`config.mk`:
```
export PLATFORM = ihp-sg13g2
export DESIGN_NAME = instr_fetch_queue
export DESIGN_NICKNAME = d
export VERILOG_FILES = /design/src/rtl/instr_fetch_queue.sv
export SDC_FILE = /design/constraint.sdc
export NUM_CORES = 1
export LEC_CHECK = 0
export BUFFER_PORTS_ARGS = -buffer_cell sg13g2_buf_2
export CAP_MARGIN = 20
export CORE_MARGIN = 20
export CORE_UTILIZATION = 45
export DETAILED_ROUTE_END_ITERATION = 16
export GPL_ROUTABILITY_DRIVEN = 0
export PLACE_DENSITY = 0.66
export SYNTH_ARGS = -nofsm -noshare
export SYNTH_HDL_FRONTEND = slang
export SYNTH_SLANG_ARGS = --single-unit
```
`constraint.sdc`:
```
create_clock -name clk -period 2.1 [get_ports clk]
set_clock_uncertainty 0.05 [all_clocks]
set_input_delay 0.21 -clock clk [delete_from_list [all_inputs] [get_ports clk]]
set_output_delay 0.21 -clock clk [all_outputs]
set_load 0.005 [all_outputs]
```
`src/rtl/instr_fetch_queue.sv`:
```
// instr_fetch_queue: fetch-to-decode FIFO with flush and fault-lock.
module instr_fetch_queue #(
    parameter int DEPTH = 4,
    parameter int XLEN  = 32,
    parameter int ILEN  = 32,
    parameter int CW    = $clog2(DEPTH + 1)
) (
    input  logic            clk,
    input  logic            rst,
    input  logic            flush_i,
    input  logic            ld_valid_i,
    output logic            ld_ready_o,
    input  logic [XLEN-1:0] ld_pc_i,
    input  logic [ILEN-1:0] ld_instr_i,
    input  logic            ld_fault_i,
    output logic            dec_valid_o,
    input  logic            dec_ready_i,
    output logic [XLEN-1:0] dec_pc_o,
    output logic [ILEN-1:0] dec_instr_o,
    output logic            dec_fault_o,
    output logic [CW-1:0]   count_o,
    output logic            fault_lock_o,
    output logic            busy_o
);
    localparam int AW = $clog2(DEPTH);
    logic [XLEN-1:0] pc_mem [DEPTH];
    logic [ILEN-1:0] instr_mem [DEPTH];
    logic            fault_mem [DEPTH];
    logic [AW-1:0]   wr_ptr_q, wr_ptr_d, rd_ptr_q, rd_ptr_d;
    logic [CW-1:0]   count_q, count_d;
    logic            fault_lock_q, fault_lock_d;
    logic            push, pop;
    always_comb begin
        ld_ready_o   = (count_q != CW'(DEPTH)) && !fault_lock_q && !flush_i;
        dec_valid_o  = (count_q != '0) && !flush_i;
        push         = ld_valid_i && ld_ready_o;
        pop          = dec_valid_o && dec_ready_i;
        wr_ptr_d     = flush_i ? '0 : wr_ptr_q + AW'(push);
        rd_ptr_d     = flush_i ? '0 : rd_ptr_q + AW'(pop);
        count_d      = flush_i ? '0 : count_q + CW'(push) - CW'(pop);
        fault_lock_d = flush_i ? 1'b0 : (fault_lock_q || (push && ld_fault_i));
        dec_pc_o     = dec_valid_o ? pc_mem[rd_ptr_q] : '0;
        dec_instr_o  = dec_valid_o ? instr_mem[rd_ptr_q] : '0;
        dec_fault_o  = dec_valid_o ? fault_mem[rd_ptr_q] : 1'b0;
        count_o      = count_q;
        fault_lock_o = fault_lock_q;
        busy_o       = count_q != '0;
    end
    always_ff @(posedge clk) begin
        if (rst) begin
            wr_ptr_q     <= '0;
            rd_ptr_q     <= '0;
            count_q      <= '0;
            fault_lock_q <= 1'b0;
        end else begin
            wr_ptr_q     <= wr_ptr_d;
            rd_ptr_q     <= rd_ptr_d;
            count_q      <= count_d;
            fault_lock_q <= fault_lock_d;
        end
    end
    // Storage is never reset; outputs are masked by dec_valid_o instead.
    always_ff @(posedge clk) begin
        if (push) begin
            pc_mem[wr_ptr_q]    <= ld_pc_i;
            instr_mem[wr_ptr_q] <= ld_instr_i;
            fault_mem[wr_ptr_q] <= ld_fault_i;
        end
    end
    always_ff @(posedge clk) begin
        if (!rst) begin
            assert (count_q <= CW'(DEPTH));
            assert (AW'(wr_ptr_q - rd_ptr_q) == count_q[AW-1:0]);
            assert (!(push && fault_lock_q));
        end
    end
endmodule

```
* After elaboration in Yosys (flattened, before gate mapping)
Memories as Yosys holds them, arrays and structs flattened. A register that Yosys moved wholly into a read port is not among the register bits.
Cells that the tools add are included.
** Word-level totals
- Memories :: 3
- Output and inout port bits :: 72
- Bits of input ports :: 70
- Register bits after elaboration :: 8
- RAM bits :: 260
** Operators by class
- Muxes and demuxes :: 8
- Equal/unequal tests :: 1
- Reduce and logical (&&, ||, !) cells :: 11
- Add/subtract/negate cells :: 4
** Memories
- instr_mem :: words 4, width 32, read ports 1, clocked after Yosys merged registers in 1, write ports 1, line 27 : logic [ILEN-1:0] instr_mem [DEPTH];
- pc_mem :: words 4, width 32, read ports 1, clocked after Yosys merged registers in 1, write ports 1, line 26 : logic [XLEN-1:0] pc_mem [DEPTH];
- fault_mem :: words 4, width 1, read ports 1, clocked after Yosys merged registers in 1, write ports 1, line 28 : logic fault_mem [DEPTH];
** Operator list (number)
- two-way mux 32 bit :: 2
- logical AND 1 bit :: 6
- two-way mux 2 bit :: 3
- adder 2 x 1 -> 2 bit :: 2
- adder 3 x 1 -> 3 bit :: 1
- two-way mux 1 bit :: 3
- != test 3 bit (second input constant) :: 1
- nonzero test 3 bit :: 1
- subtractor 3 x 1 -> 3 bit :: 1
- logical NOT 1 bit :: 2
- OR reduction 2 bit :: 1
- logical OR 1 bit :: 1

* Depth between registers and ports, before layout
Gate-level depths: netlist (run 1).
- Depth in word-level cells :: 6
- Gate-level depth with buffers :: 8

* Worst setup path after synthesis (run 1)
Ideal clock, no wire load.
- Kind :: reg2out
- Start :: register rd_ptr_q[0] (netlist name)
- End :: output port dec_instr_o[0]
- Arrival time :: 0.971 ns
- Setup slack :: 0.869 ns
- Stages on the path, launching flop included :: 5
- Buffers on the path :: 2
- Cells stage by stage :: dfrbpq_1 -> buf_1 -> buf_1 -> mux4_1 -> and2_1
** RTL lines
- to (decl) :: line 19 : output logic [ILEN-1:0] dec_instr_o,

* Final worst setup path (run 1)
- Start :: register count_q[0], in the netlist count_o[0]
- End :: output port dec_instr_o[30]
** Between the ends
- Cells in the longest elaborated chain, start to end :: 3
** RTL lines
- from (decl) :: line 30 : logic [CW-1:0] count_q, count_d;
- from (signal assigned) :: line 58 : count_q <= count_d;
- nonzero test 3 bit :: line 35 : dec_valid_o = (count_q != '0) && !flush_i;
- logical AND 1 bit :: line 35
- two-way mux 32 bit :: line 43 : dec_instr_o = dec_valid_o ? instr_mem[rd_ptr_q] : '0;
No other way between the ends.

==> impl_metrics.ini, run 1 <==
[sta]
rsz0062_at_grt = no
worst_slack_ns = 0.282
maxSlewHeadroom_pct = 87.7
drv_fanout = 0
min_period_over_period_pct = 86.6
finalHoldViolations = 0
max_freq_ghz = 0.550
slew_viol_final = 0
tns_ns = 0
fin_crit_ns = 1.82
worst_pin_slew_ns = 0.308
setup_violations = 0

[worst_setup_path]
regToRegEndpoint = instr_mem[2][22]
end_kind = output port
crit_start = count_o[0]
crit_path_max_fanout = 7
crit_arrival_ns = 1.56
cp.required_ns = 1.84
cp_num_buf_inv = 5
cp_slowest_stage_delay_ns = 0.23
r2r-start = count_o[1]
r2r_slack_ns = 0.57
cp_slowest_cell = nor2_1
rr_worst_depth = 7
worstSetupPathType = reg2out
path_delay_family = buffers and inverters
start_kind = register
path_cells = buf_1 > nor3_2 > nor2_1 > buf_8 > buf_8 > buf_1 > and2_1 > buf_2

[power_and_ir_drop]
power_density_nw_per_um2 = 479
p_leak_nw = 1520
power_mw = 13.1
ir_worst_vdd_mv = 12.0

[cts]
cts_root_buf = buf_8
clock-sinks = 268
cts_resized = 0
postCtsSetupRepairBufs = 0
hold_buffers = 0
htree_num_levels = 3
clkLatencyLatePin_ns = 0.31
clockBufferDepth = 3
cts.clk_slew.worst_paths_ns = 0.03
cts_tree = built
cts_buffers = 43

[logic_synthesis]
avgSynthCellArea_sq_um = 28.9
synthMuxAreaShare_pct = 32.3
ys_seq_elements = 268
synth_xor_xnor_area_share_pct = 0.130
synth_top_cell_area_share_pct = 58.8
yosysWarnings = 1
synth_common_cells = dfrbpq_1 (268), mux2_1 (261), and2_1 (68), mux4_1 (65), buf_8 (25)
synth_comb_area_leader = multiplexers
yosysMostFrequentCell = dfrbpq_1
yosys.area.top_type = dfrbpq_1
seq_area_frac_synth_pct = 58.8
synth.area.top_cells = dfrbpq_1 (59%), mux2_1 (21%), mux4_1 (11%)
syn_inst = 773
synth_compound_area_share_pct = 0.512
synth_cell_type_count = 29
synth_flop_cell = dfrbpq_1
syn_area_sq_um = 22300
synth_simple_gate_area_share_pct = 4.19

[min_path]
min_from = ld_instr_i[5]
hp-class = in2reg
holdPathEnd = instr_mem[3][5]
hold-path-cell-count = 2

[detailed_routing]
wire_per_inst_um = 29.9
drtIter0Drc = 202
vias = 6903
drc_errors = 0
avgViaCountPerCell = 5.51
drt_pass1_iterations = 4
totalWireLength_um = 37500
final_antenna_net_count = 0

[finish]
syn_to_final_growth_pct = 22.7
fin_area_sq_um = 27400
antennaDiodeCount = 0
drive_gt1_share_pct = 17.4
layout.nets = 1317
fill_cells = 2450

[floorplanning]
nWellTaps = 0
die_w_um = 263
ios = 142
rows = 58
die_area_sq_um = 69100
die_y_um = 263
core_area_sq_um = 48700
initial_core_util_pct = 45.9

[placement]
hpwl_um = 28400
placed_cell_area_sq_um = 25400
preCtsSetupSlack_ns = 0.465
port_buffers = 141

[grt]
grt_overflow = 0
grt_use_total_pct = 7.10
top_usage_layer = Metal2
antenna_found_initial = 0
grt_pass1_vias = 7984
grt_max_degree = 9
grt_pass1_wl_um = 56800
grt.metal3_usage_pct = 12.3
grtUsagemetal2_pct = 16.5
use_metal4_pct = 0

[status]
status = completed

[run]
drv_cap = 0
==> state kept, by name, summed over array words and instances, names as in the netlist <==
register      flops
count_o           3
wr_ptr_q          2
pc_mem          128
rd_ptr_q          2
fault_mem         4
fault_lock_o      1
instr_mem       128
==> metrics by stage <==
step           hold WS, ns  utilization, %  std cells
2_1_floorplan        0.249               -       1040
3_3_place_gp         0.258            52.1       1202
3_5_place_dp         0.259            52.1       1202
4_1_cts             0.0361            56.3       1252
5_1_grt             0.0277            56.3       1252
6_report            0.0680            56.3       1252
==> layer usage <==
layer,vias to the layer above,share of wire (%),routed length (um)
Metal3,25,47,17500
Metal1,3793,-,-
Metal4,0,0.42,156
Metal2,3085,53,19800
Metal5,-,0,0
==> cell usage in the layout (no fill, tap or decap), drive strengths merged <==
cell,instances
nor2,6
and2,68
and4,1
buf,271
or3,1
mux4,65
mux2,261
nor4,3
nand2,5
nand4,1
a221oi,1
dfrbpq,268
xnor2,2
nand2b,3
o21ai,4
or2,1
a21oi,7
nand3,3
tiehi,268
nor3,6
inv,5
nor2b,2
==> cell type report <==
cell class | count | area (sq um) | area share [%]
Multi-Input combinational cell | 440 | 8290 | 30.2
Timing Repair Buffer | 222 | 1990 | 7.25
Clock inverter | 1 | 10.9 | 0.0397
Sequential cell | 268 | 13100 | 47.9
Inverter | 4 | 21.8 | 0.0794
Tie cell | 268 | 1950 | 7.10
Clock buffer | 49 | 2030 | 7.39
==> power by group <==
group / internal [mW] / total [mW] / switching, mW
combinational: 0.498 / 0.766 / 0.268
sequential: 7.59 / 7.77 / 0.173
clock: 3.07 / 4.61 / 1.53
==> worst max-delay path by stage <==
stage                  endpoint  cells past startpoint  slack (ns)
2_1_floorplan    dec_instr_o[0]                      4        0.87
5_1_grt         dec_instr_o[17]                      8        0.13
4_1_cts         dec_instr_o[17]                      8        0.22
3_5_place_dp   instr_mem[2][29]                      7        0.47
6_report        dec_instr_o[30]                      8        0.28
3_3_place_gp       pc_mem[3][8]                      7        0.46
==> worst register-to-register path: stages, from the launching register on <==
cell and delay (ns):
dfrbpq_1 0.23, nor2_1 0.12, nand2_2 0.11, nand3_1 0.10
buf_1 0.20, buf_1 0.19, buf_2 0.21, mux2_1 0.20
==> cell families after synthesis <==
group,after synthesis
AOI/OAI and AO/OA,12
muxes,326
xor gates and xnor gates,2
and+or+nand+nor,100
other,1
DFF,268
buffers and inverters,64
No activity file was read; power rests on OpenSTA's default activity.
==> run 2: changes to the inputs <==
--- a/config.mk
+++ b/config.mk
@@ -12,6 +12,7 @@
 export DETAILED_ROUTE_END_ITERATION = 16
 export GPL_ROUTABILITY_DRIVEN = 0
 export PLACE_DENSITY = 0.66
+export SETUP_SLACK_MARGIN = 0.02
 export SYNTH_ARGS = -nofsm -noshare
 export SYNTH_HDL_FRONTEND = slang
 export SYNTH_SLANG_ARGS = --single-unit
==> constraint.sdc (replaced) <==
create_clock -name clk -period 1.8 [get_ports clk]
set_clock_uncertainty 0.05 [all_clocks]
set_input_delay 0.18 -clock clk [delete_from_list [all_inputs] [get_ports clk]]
set_output_delay 0.18 -clock clk [all_outputs]
set_load 0.005 [all_outputs]
==> impl_metrics.ini, run 2 (synthesized netlist as in run 1, its figures left out) <==
[sta]
drv_fanout = 0
finalHoldViolations = 0
min_period_over_period_pct = 90.6
maxSlewHeadroom_pct = 87.4
slew_viol_final = 0
worst_hold_slack_ns = 0.0301
worst_pin_slew_ns = 0.315
worst_slack_ns = 0.170
rsz0062_at_grt = no
tns_ns = 0
max_freq_ghz = 0.613
setup_violations = 0
fin_crit_ns = 1.63

[grt]
grt_use_total_pct = 7.16
grt.metal3_usage_pct = 12.1
grtUsagemetal2_pct = 17.1
use_metal4_pct = 0
top_usage_layer = Metal2
antenna_found_initial = 0
grt_max_degree = 9
grt_pass1_vias = 8021
grt_overflow = 0
grt_pass1_wl_um = 57900

[detailed_routing]
drt_pass1_iterations = 4
drtIter0Drc = 176
metal3_length_um = 17600
vias = 6886
wire_per_inst_um = 29.9
wl_metal2_um = 19700
drc_errors = 0
final_antenna_net_count = 0
totalWireLength_um = 37500
avgViaCountPerCell = 5.49
wl_metal4_um = 179

[worst_setup_path]
worst_path_most_repeated_cell = buf_2
cp_slowest_cell = dfrbpq_1
worstSetupPathType = reg2out
crit_arrival_ns = 1.40
r2r_slack_ns = 0.30
cp_num_buf_inv = 5
start_kind = register
crit_path_max_fanout = 8
cp_slowest_stage_delay_ns = 0.19
path_delay_family = buffers and inverters
path_cells = buf_2 > nor3_2 > nor2_2 > buf_4 > buf_2 > buf_2 > and2_1 > buf_2
cp.required_ns = 1.57
r2r-start = count_o[1]
crit_start = count_o[0]
end_kind = output port

[floorplanning]
core_area_sq_um = 48700
nWellTaps = 0
die_y_um = 263
die_w_um = 263
initial_core_util_pct = 45.9
rows = 58
ios = 142
die_area_sq_um = 69100

[cts]
postCtsSetupRepairBufs = 0
cts.clk_slew.worst_paths_ns = 0.03
hold_buffers = 0
cts_root_buf = buf_8
clkLatencyLatePin_ns = 0.30
clock-sinks = 268
cts_tree = built
htree_num_levels = 3
clockBufferDepth = 3
cts_buffers = 43

[finish]
fill_cells = 2450
syn_to_final_growth_pct = 22.7
seq_area_sq_um = 13100
drive_gt1_share_pct = 18.2
antennaDiodeCount = 0
largest_registers = instr_mem (128), pc_mem (128), fault_mem (4)
layout.nets = 1320
layout_common_cells = tiehi (268), dfrbpq_1 (267), mux2_1 (261)
multi_input_area_sq_um = 8300
final_common_cell = tiehi
utilization_pct = 56.2

[min_path]
hp-class = in2reg
min_from = rst

[power_and_ir_drop]
power_density_nw_per_um2 = 560
p_leak_nw = 1530
ir_worst_vdd_mv = 5.82

[placement]
hpwl_um = 28500
preCtsSetupSlack_ns = 0.308
port_buffers = 141

[run]
drv_cap = 0

[status]
status = completed
[run 2: what timing repair did]
action                     CTS  global route
hold endpoints to repair     0             0
cloned                       0             0
gates resized for setup      3             4
setup endpoints to repair   12            38
[run 2: through the flow]
stage	total power, mW	instances	area, sq um
global placement	10.0	1205	25300
detailed placement	10.0	1205	25300
finish	15.3	1255	27400
global route	15.8	1255	27400
floorplan	9.74	1040	24300
CTS	15.4	1255	27400
[run 2: metal layers]
metal / share of wire, % / vias up
Metal5: 0 / -
Metal4: 0.48 / 0
Metal3: 47 / 35
Metal2: 53 / 3053
Metal1: - / 3798
[run 2: worst paths after layout]
check | end | cells past startpoint
max reg2reg | pc_mem[0][2] | 6
min | rd_ptr_q[0] | 3
max | dec_pc_o[10] | 8
min reg2reg | pc_mem[3][17] | 1
[run 2: worst register-to-register path: stages (launching register included)]
cell and delay (ns):
dfrbpq_1 0.26, nor2_1 0.09, and2_1 0.16, nor4_2 0.20
buf_2 0.18, buf_1 0.23, mux2_1 0.21
[run 2: layout make-up]
type	instances	share of cell area, %
Sequential cell	268	47.9
Clock inverter	1	0.0397
Timing Repair Buffer	225	7.19
Tie cell	268	7.10
Multi-Input combinational cell	440	30.3
Inverter	4	0.0795
Clock buffer	49	7.40
[run 2: report_power, final]
part | internal [mW] | switching (mW) | total [mW]
registers | 8.86 | 0.206 | 9.06
clock network | 3.59 | 1.80 | 5.39
logic | 0.580 | 0.310 | 0.890
total | 13.0 | 2.31 | 15.3
==> run 3: changes to the inputs <==
--- a/config.mk
+++ b/config.mk
@@ -5,13 +5,14 @@
 export SDC_FILE = /design/constraint.sdc
 export NUM_CORES = 1
 export LEC_CHECK = 0
+export ABC_AREA = 1
 export BUFFER_PORTS_ARGS = -buffer_cell sg13g2_buf_2
 export CAP_MARGIN = 20
-export CORE_MARGIN = 20
 export CORE_UTILIZATION = 45
 export DETAILED_ROUTE_END_ITERATION = 16
 export GPL_ROUTABILITY_DRIVEN = 0
-export PLACE_DENSITY = 0.66
+export MAX_ROUTING_LAYER = Metal4
+export PLACE_DENSITY = 0.65
 export SETUP_SLACK_MARGIN = 0.02
 export SYNTH_ARGS = -nofsm -noshare
 export SYNTH_HDL_FRONTEND = slang
==> impl_metrics.ini, run 3 <==
[sta]
finalHoldViolations = 0
worst_slack_ns = 0.191
maxSlewHeadroom_pct = 89.9
tns_ns = 0
setup_violations = 0
worst_hold_slack_ns = 0.0487
fin_crit_ns = 1.61
min_period_over_period_pct = 89.4
slew_viol_final = 0
max_freq_ghz = 0.621
rsz0062_at_grt = no
worst_pin_slew_ns = 0.252
drv_fanout = 0

[finish]
drive_gt1_share_pct = 12.5
layout.nets = 2071
fin_cells = 2006
final_common_cell = o21ai_1
seq_area_sq_um = 13100
syn_to_final_growth_pct = 21.4
multi_input_area_sq_um = 8210
utilization_pct = 55.5
fin_area_sq_um = 28900
layout_common_cells = o21ai_1 (326), dfrbpq_1 (268), tiehi (268)
fill_cells = 2942
largest_registers = instr_mem (128), pc_mem (128), fault_mem (4)
antennaDiodeCount = 0

[worst_setup_path]
cp.required_ns = 1.57
worst_path_most_repeated_cell = buf_1
crit_path_max_fanout = 7
worstSetupPathType = reg2out
cp_slowest_cell = dfrbpq_1
cp_slowest_stage_delay_ns = 0.24
path_cells = inv_4 > buf_8 > buf_1 > buf_1 > nand2b_1 > nand3_1 > a21oi_1 > buf_2
r2r_slack_ns = 0.29
start_kind = register
crit_start = rd_ptr_q[0]
end_kind = output port
crit_arrival_ns = 1.38
r2r-start = count_o[1]

[detailed_routing]
wire_per_inst_um = 22.2
wl_metal2_um = 24200
drc_errors = 0
wl_metal4_um = 543
metal3_length_um = 19700
avgViaCountPerCell = 5.36
drt_pass1_iterations = 4
final_antenna_net_count = 0
drtIter0Drc = 474
totalWireLength_um = 44500
vias = 10800

[grt]
grt_use_total_pct = 11.3
grt_max_degree = 9
grt_overflow = 0
grt_pass1_wl_um = 69700
antenna_found_initial = 0
grt_pass1_vias = 11000

[min_path]
hp-class = in2reg
min_from = rst

[logic_synthesis]
yosys.area.top_type = dfrbpq_1
seq_area_frac_synth_pct = 55.1
yosysMostFrequentCell = o21ai_1
synth.area.top_cells = dfrbpq_1 (55%), o21ai_1 (12%), nand2_1 (8.1%)
synth_common_cells = o21ai_1 (326), dfrbpq_1 (268), nand2_1 (265), inv_1 (137), nand2b_1 (133)
ys_seq_elements = 268
yosysWarnings = 1
synth_top_cell_area_share_pct = 55.1
syn_area_sq_um = 23800
avgSynthCellArea_sq_um = 16.2
synth_cell_type_count = 23
synth_flop_cell = dfrbpq_1
syn_inst = 1472

[cts]
hold_buffers = 0
cts_tree = built
clkLatencyLatePin_ns = 0.30
cts.clk_slew.worst_paths_ns = 0.03
cts_buffers = 43
htree_num_levels = 3
clockBufferDepth = 3
cts_root_buf = buf_8
clock-sinks = 268

[floorplanning]
die_y_um = 265
initial_core_util_pct = 45.7
core_area_sq_um = 52000
die_area_sq_um = 70200
nWellTaps = 0
ios = 142
die_w_um = 265
rows = 60

[power_and_ir_drop]
power_density_nw_per_um2 = 532
p_leak_nw = 1590
power_mw = 15.4
ir_worst_vdd_mv = 11.1

[placement]
placed_cell_area_sq_um = 26800
port_buffers = 141
hpwl_um = 34400
preCtsSetupSlack_ns = 0.299
placed_cells = 1954

[run]
drv_cap = 0

[status]
status = completed
[run 3: metal layers]
metal	vias up	share of wire (%)	track usage (%)
Metal2	4840	54	20.0
Metal1	5804	-	-
Metal5	-	0	-
Metal4	0	1.2	0
Metal3	108	44	13.4
[run 3: kinds of logic after synthesis]
kind of cell | synth area share (%)
simple gates | 16.8
compound gates | 17.5
flops | 55.1
buf+inv | 10.3
xor+xnor | 0.183
other cells | 0.0305
[run 3: cell type report]
type	instances	area share (%)
tie	268	6.73
clock buffer	49	7.01
clock inverter	1	0.0377
sequential	268	45.4
timing repair buffer	328	9.75
multi-input combinational	954	28.4
inverter	138	2.62
[run 3: report_power, final]
group	total (mW)	internal, mW	switching [mW]
registers	9.04	8.85	0.183
clock network	5.38	3.59	1.79
logic	0.943	0.457	0.486
total	15.4	12.9	2.46
[run 3: final timing paths]
kind | to | depth (start not counted)
max | dec_instr_o[18] | 8
max reg2reg | instr_mem[1][20] | 9
min | count_o[2] | 4
min reg2reg | instr_mem[0][26] | 2
[run 3: critical path: cells and delay by family (launching register included)]
kind / cells / cell delay [ns]
simple gates: 2 / 0.13
compound gates: 1 / 0.13
flops: 1 / 0.24
buf+inv: 5 / 0.57
[run 3: repair_timing]
| action | 4_1_cts | 5_1_grt |
|---|---|---|
| gates resized for setup | 0 | 7 |
| setup endpoints to repair | 0 | 51 |
| setup buffers | 0 | 2 |
